$ cat src/rtl/btn_debounce_pkg.sv
// Shared constants for the push-button conditioning path.
// State encoding and default timing for the 12 MHz board clock.
package btn_debounce_pkg;

  localparam logic [1:0] ST_RELEASED     = 2'd0;
  localparam logic [1:0] ST_PRESS_WAIT   = 2'd1;
  localparam logic [1:0] ST_HELD         = 2'd2;
  localparam logic [1:0] ST_RELEASE_WAIT = 2'd3;

  localparam int unsigned DEF_DEBOUNCE_CYCLES = 120000;
  localparam int unsigned DEF_LONG_CYCLES     = 12000000;

  function automatic int unsigned cnt_width(input int unsigned n);
    return ($clog2(n) < 1) ? 1 : $clog2(n);
  endfunction

endpackage

$ cat src/rtl/btn_debounce_sync2.sv
// Two-flop synchroniser, synchronous reset to 0 (released).
// Reused by every BTN pin in the CLK domain.
module btn_sync2 (
  input  logic clk_i,
  input  logic rst_i,
  input  logic d_i,
  output logic q_o
);

  logic meta_q;
  logic sync_q;

  always_ff @(posedge clk_i) begin
    if (rst_i) begin
      meta_q <= 1'b0;
      sync_q <= 1'b0;
    end else begin
      meta_q <= d_i;
      sync_q <= meta_q;
    end
  end

  assign q_o = sync_q;

endmodule

$ cat src/rtl/btn_debounce.sv
// Push-button debouncer: clean level plus press/release pulses.
// Define BTN_DEBOUNCE_LONG_PRESS_EN to add the BTN_LONG event.
module btn_debounce
  import btn_debounce_pkg::*;
#(
  parameter int unsigned DEBOUNCE_CYCLES = DEF_DEBOUNCE_CYCLES,
  parameter bit          ACTIVE_LOW      = 1'b0
`ifdef BTN_DEBOUNCE_LONG_PRESS_EN
  , parameter int unsigned LONG_CYCLES   = DEF_LONG_CYCLES
`endif
) (
  input  logic CLK,
  input  logic RST,
  input  logic BTN_IN,
  output logic BTN_LEVEL,
  output logic BTN_PRESS,
  output logic BTN_RELEASE
`ifdef BTN_DEBOUNCE_LONG_PRESS_EN
  , output logic BTN_LONG
`endif
);

  localparam int unsigned CNT_W = cnt_width(DEBOUNCE_CYCLES);
  localparam logic [CNT_W-1:0] CNT_LAST =
    CNT_W'(DEBOUNCE_CYCLES - 1);

  logic raw;
  logic sync_btn;

  assign raw = BTN_IN ^ ACTIVE_LOW;

  btn_sync2 u_sync (
    .clk_i (CLK),
    .rst_i (RST),
    .d_i   (raw),
    .q_o   (sync_btn)
  );

  logic [1:0]       state_q, state_d;
  logic [CNT_W-1:0] cnt_q, cnt_d;
  logic             level_q, level_d;
  logic             press_q, press_d;
  logic             rel_q, rel_d;

  always_comb begin
    state_d = state_q;
    cnt_d   = '0;
    level_d = level_q;
    press_d = 1'b0;
    rel_d   = 1'b0;
    unique case (state_q)
      ST_RELEASED: begin
        if (sync_btn) begin
          state_d = ST_PRESS_WAIT;
          cnt_d   = CNT_W'(1);
        end
      end
      ST_PRESS_WAIT: begin
        if (!sync_btn) begin
          state_d = ST_RELEASED;
        end else if (cnt_q == CNT_LAST) begin
          state_d = ST_HELD;
          level_d = 1'b1;
          press_d = 1'b1;
        end else begin
          cnt_d = cnt_q + 1'b1;
        end
      end
      ST_HELD: begin
        if (!sync_btn) begin
          state_d = ST_RELEASE_WAIT;
          cnt_d   = CNT_W'(1);
        end
      end
      ST_RELEASE_WAIT: begin
        if (sync_btn) begin
          state_d = ST_HELD;
        end else if (cnt_q == CNT_LAST) begin
          state_d = ST_RELEASED;
          level_d = 1'b0;
          rel_d   = 1'b1;
        end else begin
          cnt_d = cnt_q + 1'b1;
        end
      end
      default: state_d = ST_RELEASED;
    endcase
  end

  always_ff @(posedge CLK) begin
    if (RST) begin
      state_q <= ST_RELEASED;
      cnt_q   <= '0;
      level_q <= 1'b0;
      press_q <= 1'b0;
      rel_q   <= 1'b0;
    end else begin
      state_q <= state_d;
      cnt_q   <= cnt_d;
      level_q <= level_d;
      press_q <= press_d;
      rel_q   <= rel_d;
    end
  end

  assign BTN_LEVEL   = level_q;
  assign BTN_PRESS   = press_q;
  assign BTN_RELEASE = rel_q;

`ifdef BTN_DEBOUNCE_LONG_PRESS_EN
  localparam int unsigned LONG_W = cnt_width(LONG_CYCLES);
  localparam logic [LONG_W-1:0] LONG_LAST =
    LONG_W'(LONG_CYCLES - 1);

  logic [LONG_W-1:0] lcnt_q, lcnt_d;
  logic              fired_q, fired_d;
  logic              long_q, long_d;
  logic              holding;

  // Count only while staying in HELD/RELEASE_WAIT; a fresh press restarts.
  assign holding = (state_q == ST_HELD || state_q == ST_RELEASE_WAIT)
                && (state_d == ST_HELD || state_d == ST_RELEASE_WAIT);

  always_comb begin
    lcnt_d  = '0;
    fired_d = 1'b0;
    long_d  = 1'b0;
    if (holding) begin
      lcnt_d  = lcnt_q;
      fired_d = fired_q;
      if (lcnt_q == LONG_LAST) begin
        if (!fired_q) begin
          long_d  = 1'b1;
          fired_d = 1'b1;
        end
      end else begin
        lcnt_d = lcnt_q + 1'b1;
      end
    end
  end

  always_ff @(posedge CLK) begin
    if (RST) begin
      lcnt_q  <= '0;
      fired_q <= 1'b0;
      long_q  <= 1'b0;
    end else begin
      lcnt_q  <= lcnt_d;
      fired_q <= fired_d;
      long_q  <= long_d;
    end
  end

  assign BTN_LONG = long_q;
`endif

endmodule

$ cat config.mk
export PLATFORM = asap7
export DESIGN_NAME = btn_debounce
export DESIGN_NICKNAME = d
export VERILOG_FILES = /design/src/rtl/btn_debounce_pkg.sv /design/src/rtl/btn_debounce_sync2.sv /design/src/rtl/btn_debounce.sv
export SDC_FILE = /design/constraint.sdc
export NUM_CORES = 1
export LEC_CHECK = 0
export BUFFER_PORTS_ARGS = -buffer_cell BUFx2_ASAP7_75t_R
export CELL_PAD_IN_SITES_DETAIL_PLACEMENT = 1
export CELL_PAD_IN_SITES_GLOBAL_PLACEMENT = 1
export CORE_UTILIZATION = 48
export CORNER = TC
export CTS_CLUSTER_SIZE = 28
export DETAILED_ROUTE_END_ITERATION = 10
export PLACE_DENSITY = 0.78
export SYNTH_ARGS = -nofsm -noshare
export SYNTH_HDL_FRONTEND = slang
export SYNTH_SLANG_ARGS = --single-unit
$ cat constraint.sdc
# times in ps, capacitances in fF
create_clock -name CLK -period 350 [get_ports CLK]
set_input_delay 17.5 -clock CLK [delete_from_list [all_inputs] [get_ports CLK]]
set_output_delay 17.5 -clock CLK [all_outputs]
set_load 2 [all_outputs]
==> results of run 1 <==
## power breakdown
| group | leakage (nW) | internal [W] | total (W) | switching (W) |
|---|---|---|---|---|
| Sequential | 5.27 | 0.0000808 | 0.0000814 | 0.000000589 |
| Clock | 0.205 | 0.00000900 | 0.0000313 | 0.0000223 |
| Combinational | 9.29 | 0.00000169 | 0.00000312 | 0.00000142 |
| Total | 14.8 | 0.0000915 | 0.000116 | 0.0000244 |
## worst max-delay path: cells and delay by family, from the launching register on
kind	cells	cell delay [ps]
simple gates	2	122
compound gates	2	92
flops	1	80
## cell families after synthesis
kind of cell	after synthesis	synth area share
buffers and inverters	16	0.04682
AND/OR/NAND/NOR	68	0.3869
AO/OA/AOI/OAI	12	0.1131
flip-flops	24	0.4240
XOR/XNOR	3	0.02915
## per-stage QoR
step | power (W) | hold slack (ps) | instance area [um2] | util | setup slack, ps
after floorplan | 0.00008722 | 23.55 | 16.50 | - | 85.17
after global placement | 0.00008762 | 40.10 | 17.93 | 0.5423 | 64.34
after detailed placement | 0.00008769 | 40.39 | 17.93 | 0.5423 | 59.76
after CTS | 0.0001170 | 0.08951 | 18.37 | 0.5556 | 52.89
after global routing | 0.0001187 | 0.04377 | 18.37 | 0.5556 | 46.80
final | 0.0001159 | 1.952 | 18.37 | 0.5556 | 53.37
## routing by layer
| layer | up-vias | part of all wire | track usage |
|---|---|---|---|
| M4 | 8 | 0.039 | 0.01597 |
| M7 | - | 0 | 0 |
| M3 | 35 | 0.54 | 0.1420 |
| M6 | 0 | 0 | 0 |
| M1 | 452 | - | - |
| M2 | 618 | 0.39 | 0.1289 |
| M5 | 0 | 0.029 | 0.02017 |
## cell usage in the layout (no fill, tap or decap)
cell type and n:
NAND2x1 10, XOR2x2 1, AND5x1 2, AO21x1 1
INVx1 14, XNOR2x2 2, OA31x2 1, OR5x1 5
OR4x1 5, OA21x2 1, AND3x1 16, OA211x2 3
AOI211x1 1, AO211x2 1, OR3x1 10, OR2x2 4
AND4x1 1, NOR3x1 2, AND2x2 6, AO31x2 2
BUFx2 11, DFFHQNx1 24, OAI21x1 2, NOR2x1 7
## state kept, by name (all words and copies together), names as in the netlist
register	count
BTN_LEVEL	1
BTN_PRESS	1
BTN_RELEASE	1
cnt_q	17
state_q	2
u_sync.meta_q	1
u_sync.q_o	1
## worst paths after layout
check,end,depth (start not counted)
max reg2reg,cnt_q[15],4
max,cnt_q[15],4
min,u_sync.q_o,3
min reg2reg,u_sync.q_o,1
## layout make-up
| cell class | instances | area share |
|---|---|---|
| multi-input cells | 83 | 0.4754 |
| repair buffers | 8 | 0.03175 |
| well taps | 42 | 0.06667 |
| inverters | 14 | 0.03333 |
| clock buffers | 3 | 0.01190 |
| flip-flops and latches | 24 | 0.3810 |
==> results.toml, run 1 <==
[worst_setup_path]
worst_setup_path_end_kind = "flop"
cp.required_ps = 397
crit_top_cell = "OR5x1"
path_cells = "OR5x1, OR5x1, OA21x2, OA211x2"
critical_path_class = "flop to flop"
crit_path_max_fanout = 13
reg2reg_slack_ps = 53
critPathSlowestCell = "DFFHQNx1"
worstPathArrival_ps = 344
r2r_start = "cnt_q[0]"
cp-startpoint = "cnt_q[0]"
start_kind = "flop"
max_stage_delay_ps = 80

[sta]
hold_viol = 0
timing.fmax_ghz = 3.371
min_period_over_period = 0.8475
rsz0062_at_grt = "no"
setup_tns_ps = 0
tightestPinTransition_ps = 60.88
finalMaxSlewViolations = 0
finClkSkew_ps = 4.868
setup_violations = 0
finalCriticalPeriod_ps = 296.6
max_slew_margin = 0.8097

[grt]
first_global_vias = 1141
grt_usage = 0.06341
grt_pass1_wl_um = 493
grt_start_max_net_pins = 14
overflow = 0

[final_layout]
fillCellCount = 240
instances_no_fill = 174
area_growth_pct = 11.30
regArea_um2 = 6.998
nets = 137
multi_input_area_um2 = 8.733
drive_gt1_frac = 0.2424
diodes = 0

[logic_synthesis]
synth.area.top_cells = "DFFHQNx1, AND3x1, NAND2x1"
ys_ff_latch = 24
seq_area_frac_synth = 0.4240
avgSynthCellArea_um2 = 0.1342
synth_cell_types = 25
ys.warnings.count = 1
synth_top_area_frac = 0.4240
yosysTopAreaCell = "DFFHQNx1"
async_reset_ff_frac = 0
netlist_area_um2 = 16.51
synthesis.instances = 123
synth_common_cells = "DFFHQNx1, AND3x1, INVx1"
yosysMostFrequentCell = "DFFHQNx1"
synth_ff_type = "DFFHQNx1"
syn_nets = 126

[floorplanning]
dieArea_um2 = 61.83
die_y_um = 7.863
initial_core_util = 0.4991
rows = 21
ios = 6
die_x_um = 7.863
coreArea_um2 = 33.07

[clock_network]
hold_buffers = 3
clkSlewWorstSetupHoldPaths_ps = 38
ctsResizeCount = 0
clock_path_buffers = 2
cts_made_buffers = 3
cts_tree = "done"
postCtsSetupBuffers = 0
clock_latency_ps = 49
cts_root_buf = "BUFx2"
htree_levels = 1
cts.sinks = 24

[flow_run]
max_cap_viol_count = 0

[placed_design]
dp_hpwl_um = 218.7
place_inst = 168
numPortBuffers = 5
place_congestion = 0.4582

[route]
postRouteAntennaNets = 0
dr.pass1.iters = 2
wirelength_um = 280
wl_m3_um = 150
route.detailed.drc = 0
dr_wl_m4_um = 11
num_vias = 1113
drt-m2-wl_um = 109
via_per_inst = 6.397
first_iter_violations = 35
wl_per_cell_um = 1.609

[pwr]
irDropWorstVdd_mv = 3.162
power.density_nw_per_um2 = 6307
p_leak_nw = 14.76

[hold_path]
hp-class = "input port to flop"
worstHoldStart = "RST"

[status]
outcome = "completed"
Power figures use the tool's default switching activity.
==> inputs of run 2 (changes only) <==
clock period = 285 ps   (was 350 ps; I/O delays follow)
==> results.toml, run 2 (synthesized netlist as in run 1, its figures left out) <==
[status]
outcome = "completed"

[route]
dr.pass1.iters = 3
num_vias = 1141
via_per_inst = 6.168
wirelength_um = 292
postRouteAntennaNets = 0
wl_per_cell_um = 1.578
route.detailed.drc = 0
first_iter_violations = 12

[clock_network]
cts_tree = "done"
cts_root_buf = "BUFx2"
cts.sinks = 24
clock_latency_ps = 49
cts_made_buffers = 3
postCtsSetupBuffers = 0
htree_levels = 1
clkSlewWorstSetupHoldPaths_ps = 39
clock_path_buffers = 2

[final_layout]
drive_gt1_frac = 0.3007
final_common_cell = "DFFHQNx1"
diodes = 0
utilization = 0.5842
reg_top3 = "cnt_q x17, state_q x2"
layout_common_cells = "DFFHQNx1, AND3x1, INVx1, BUFx2"
area_growth_pct = 17.05
regMostFlops = "cnt_q"
largest_reg_flops = 17
nets = 148

[sta]
hold_viol = 0
finalMaxSlewViolations = 0
max_slew_margin = 0.8225
tightestPinTransition_ps = 56.80
finClkSkew_ps = 4.270
timing.fmax_ghz = 3.768
finalCriticalPeriod_ps = 265.4
min_period_over_period = 0.9311
setup_tns_ps = 0
setup_violations = 0
rsz0062_at_grt = "no"

[worst_setup_path]
crit_path_max_fanout = 9
cp.required_ps = 335
worst_setup_path_end_kind = "flop"
max_stage_delay_ps = 62
crit_top_cell = "OR5x1"
worstPathArrival_ps = 315
reg2reg_slack_ps = 20
critical_path_class = "flop to flop"
path_cells = "OR5x1, OR5x1, OA21x2, OA211x2"
critPathSlowestCell = "OR5x1"
start_kind = "flop"
r2r_cells = 4

[floorplanning]
die_y_um = 7.863
dieArea_um2 = 61.83
initial_core_util = 0.4991
coreArea_um2 = 33.07
ios = 6
die_x_um = 7.863
rows = 21

[pwr]
irDropWorstVdd_mv = 4.061
power.density_nw_per_um2 = 7451
p_leak_nw = 16.89

[placed_design]
dp_hpwl_um = 229.5
numPortBuffers = 5
place_congestion = 0.4650

[grt]
grt_start_max_net_pins = 13
first_global_vias = 1189
grt_pass1_wl_um = 499
grt_usage = 0.06511
overflow = 0

[hold_path]
hp-class = "input port to flop"
holdPathStages = 4

[flow_run]
max_cap_viol_count = 0
run 2: changes by cell type in the layout (fill, tap and decap cells not counted), sizes merged:
| cell | before | now |
|---|---|---|
| BUF | 11 | 22 |
run 2: what timing repair did:
item | in CTS | in global routing
hold buffers | 4 | 0
setup endpoints to repair | 0 | 0
gates resized for setup | 0 | 0
endpoints found under the hold margin | 3 | 0
run 2: metrics by stage:
step / total power, W / worst slack (ps) / instance area, um2 / hold WS, ps / cells
floorplan: 0.0001071 / 20.17 / 16.50 / 20.30 / 123
global placement: 0.0001078 / 22.58 / 18.81 / 37.06 / 178
detailed placement: 0.0001079 / 20.48 / 18.81 / 37.45 / 178
CTS: 0.0001449 / 17.47 / 19.32 / 9.867 / 185
global route: 0.0001472 / 13.14 / 19.32 / 10.42 / 185
finish: 0.0001439 / 19.63 / 19.32 / 11.78 / 185
run 2: per-layer routing:
metal,routed length (um),vias to the layer above,track usage
M1,-,474,-
M2,115,625,0.1314
M3,156,34,0.1457
M4,12,8,0.01597
M5,7,0,0.02233
M6,0,0,0
M7,0,-,0
run 2: area by class of cell:
class / instances / area [um2]
fill: 251 / 13.75
multi-input combinational: 83 / 8.733
sequential: 24 / 6.998
timing repair buffer: 19 / 1.531
tap: 42 / 1.225
inverter: 14 / 0.6124
clock buffer: 3 / 0.2187
run 2: critical path: cells and delay by family, from the launching register on:
kind | cells | cell delay, ps
flops | 1 | 61
simple gates | 2 | 121
compound gates | 2 | 84
run 2: where the power goes:
group | internal [W] | switching, W | total (W)
Sequential | 0.0000992 | 0.000000539 | 0.0000997
Clock | 0.0000111 | 0.0000286 | 0.0000397
Combinational | 0.00000240 | 0.00000212 | 0.00000452
Total | 0.000113 | 0.0000313 | 0.000144
run 2: final timing paths:
kind,start,end
worst max register to register,cnt_q[3],cnt_q[15]
worst max-delay path,cnt_q[3],cnt_q[15]
worst min-delay path,BTN_IN,u_sync.meta_q
worst min register to register,u_sync.meta_q,u_sync.q_o
==> inputs of run 3 (changes only) <==
CELL_PAD_IN_SITES_DETAIL_PLACEMENT = default   (was 1)
CELL_PAD_IN_SITES_GLOBAL_PLACEMENT = default   (was 1)
CORE_UTILIZATION = 62   (was 48)
CTS_BUF_LIST = BUFx4_ASAP7_75t_R   (was default)
PLACE_DENSITY = 0.81   (was 0.78)
==> results.toml, run 3 (synthesized netlist as in run 1, its figures left out) <==
[status]
outcome = "completed"

[grt]
grt_usage = 0.06891
first_global_vias = 1093
overflow = 0
grt_pass1_wl_um = 453
grt_start_max_net_pins = 14

[floorplanning]
rows = 18
ios = 6
die_y_um = 7.159
coreArea_um2 = 24.93
die_x_um = 7.159
initial_core_util = 0.6620
dieArea_um2 = 51.25

[placed_design]
place_congestion = 0.4841
dpl-instance-area_um2 = 18.63
place_inst = 172
numPortBuffers = 5
dp_hpwl_um = 205.4

[worst_setup_path]
worstPathArrival_ps = 321
crit_top_cell = "OR5x1"
crit_path_max_fanout = 8
cp-startpoint = "cnt_q[3]"
worst_setup_path_end_kind = "flop"
endpoint = "cnt_q[11]"
reg2reg_slack_ps = 15
r2r_start = "cnt_q[3]"
r2r_cells = 5
start_kind = "flop"
max_stage_delay_ps = 62
critical_path_class = "flop to flop"
r2r-end = "cnt_q[11]"
path_cells = "OR5x1, OR5x1, OA21x2, BUFx3, AND3x1"
critPathSlowestCell = "OR5x1"
cp.required_ps = 336

[sta]
finClkSkew_ps = 3.147
tightestPinTransition_ps = 57.33
finalMaxSlewViolations = 0
max_slew_margin = 0.8209
finalCriticalPeriod_ps = 270.0
min_period_over_period = 0.9473
whs_ps = 11.71
rsz0062_at_grt = "no"
hold_viol = 0
setup_violations = 0
setup_tns_ps = 0
timing.fmax_ghz = 3.704

[hold_path]
hp-class = "input port to flop"
worstHoldStart = "BTN_IN"

[route]
postRouteAntennaNets = 0
via_per_inst = 6.444
dr_wl_m4_um = 14
dr.pass1.iters = 2
route.detailed.drc = 0
drt-m2-wl_um = 111
first_iter_violations = 25
wirelength_um = 275
wl_per_cell_um = 1.528
wl_m3_um = 143
num_vias = 1160

[flow_run]
max_cap_viol_count = 0

[final_layout]
utilization = 0.7737
reg_top3 = "cnt_q x17, state_q x2"
largest_reg_flops = 17
fin_area_um2 = 19.29
area_growth_pct = 16.87
diodes = 0
regMostFlops = "cnt_q"
instances_no_fill = 180
nets = 148
drive_gt1_frac = 0.3056
layout_common_cells = "DFFHQNx1, AND3x1, INVx1"
fillCellCount = 128
final_common_cell = "DFFHQNx1"

[clock_network]
cts_made_buffers = 3
ctsResizeCount = 0
clock_latency_ps = 54
htree_levels = 1
cts_tree = "done"
clock_path_buffers = 2
clkSlewWorstSetupHoldPaths_ps = 26
cts_root_buf = "BUFx4"
cts.sinks = 24

[pwr]
power.density_nw_per_um2 = 8054
irDropWorstVdd_mv = 4.786
p_leak_nw = 17.09
-- run 3: critical path: cells and delay by family, from the launching register on --
kind / cells / cell delay [ps]
AOI/OAI and AO/OA: 1 / 39
buffers and inverters: 1 / 29
DFF: 1 / 57
and+or+nand+nor: 3 / 140
-- run 3: how the worst min path moves through the flow --
stage / to / slack, ps / cells past startpoint
finish: u_sync.meta_q / 12 / 4
global route: u_sync.meta_q / 11 / 4
CTS: u_sync.meta_q / 11 / 4
detailed placement: u_sync.meta_q / 37 / 2
global placement: u_sync.meta_q / 37 / 2
floorplan: u_sync.meta_q / 20 / 1
-- run 3: layout make-up --
| cell class | instances | area, um2 | share of cell area |
|---|---|---|---|
| Clock buffer | 3 | 0.3062 | 0.01587 |
| Sequential cell | 24 | 6.998 | 0.3628 |
| Timing Repair Buffer | 19 | 1.531 | 0.07937 |
| Inverter | 14 | 0.6124 | 0.03175 |
| Tap cell | 36 | 1.050 | 0.05442 |
| Multi-Input combinational cell | 83 | 8.733 | 0.4528 |
| Clock inverter | 1 | 0.05832 | 0.003023 |
-- run 3: per-stage QoR --
step,setup slack [ps],power (W)
after floorplan,20.17,0.0001071
after global placement,25.34,0.0001077
after detailed placement,22.72,0.0001078
after CTS,19.01,0.0001549
after global routing,11.60,0.0001581
final,15.02,0.0001554
-- run 3: where the power goes --
part | total [W] | switching (W) | internal (W) | leakage [nW]
registers | 0.000100 | 0.000000541 | 0.0000995 | 5.27
logic | 0.00000446 | 0.00000205 | 0.00000240 | 11.4
clock network | 0.0000509 | 0.0000307 | 0.0000201 | 0.409
total | 0.000155 | 0.0000333 | 0.000122 | 17.1
-- run 3: timing repair --
item | 4_1_cts | 5_1_grt
hold buffers | 4 | 0
endpoints found under the hold margin | 3 | 0
setup buffers | 0 | 0
-- run 3: per-layer routing --
layer,part of all wire,GRT usage
M3,0.52,0.1440
M2,0.40,0.1548
M6,0,0
M4,0.051,0.01572
M5,0.018,0.01944
M7,0,0
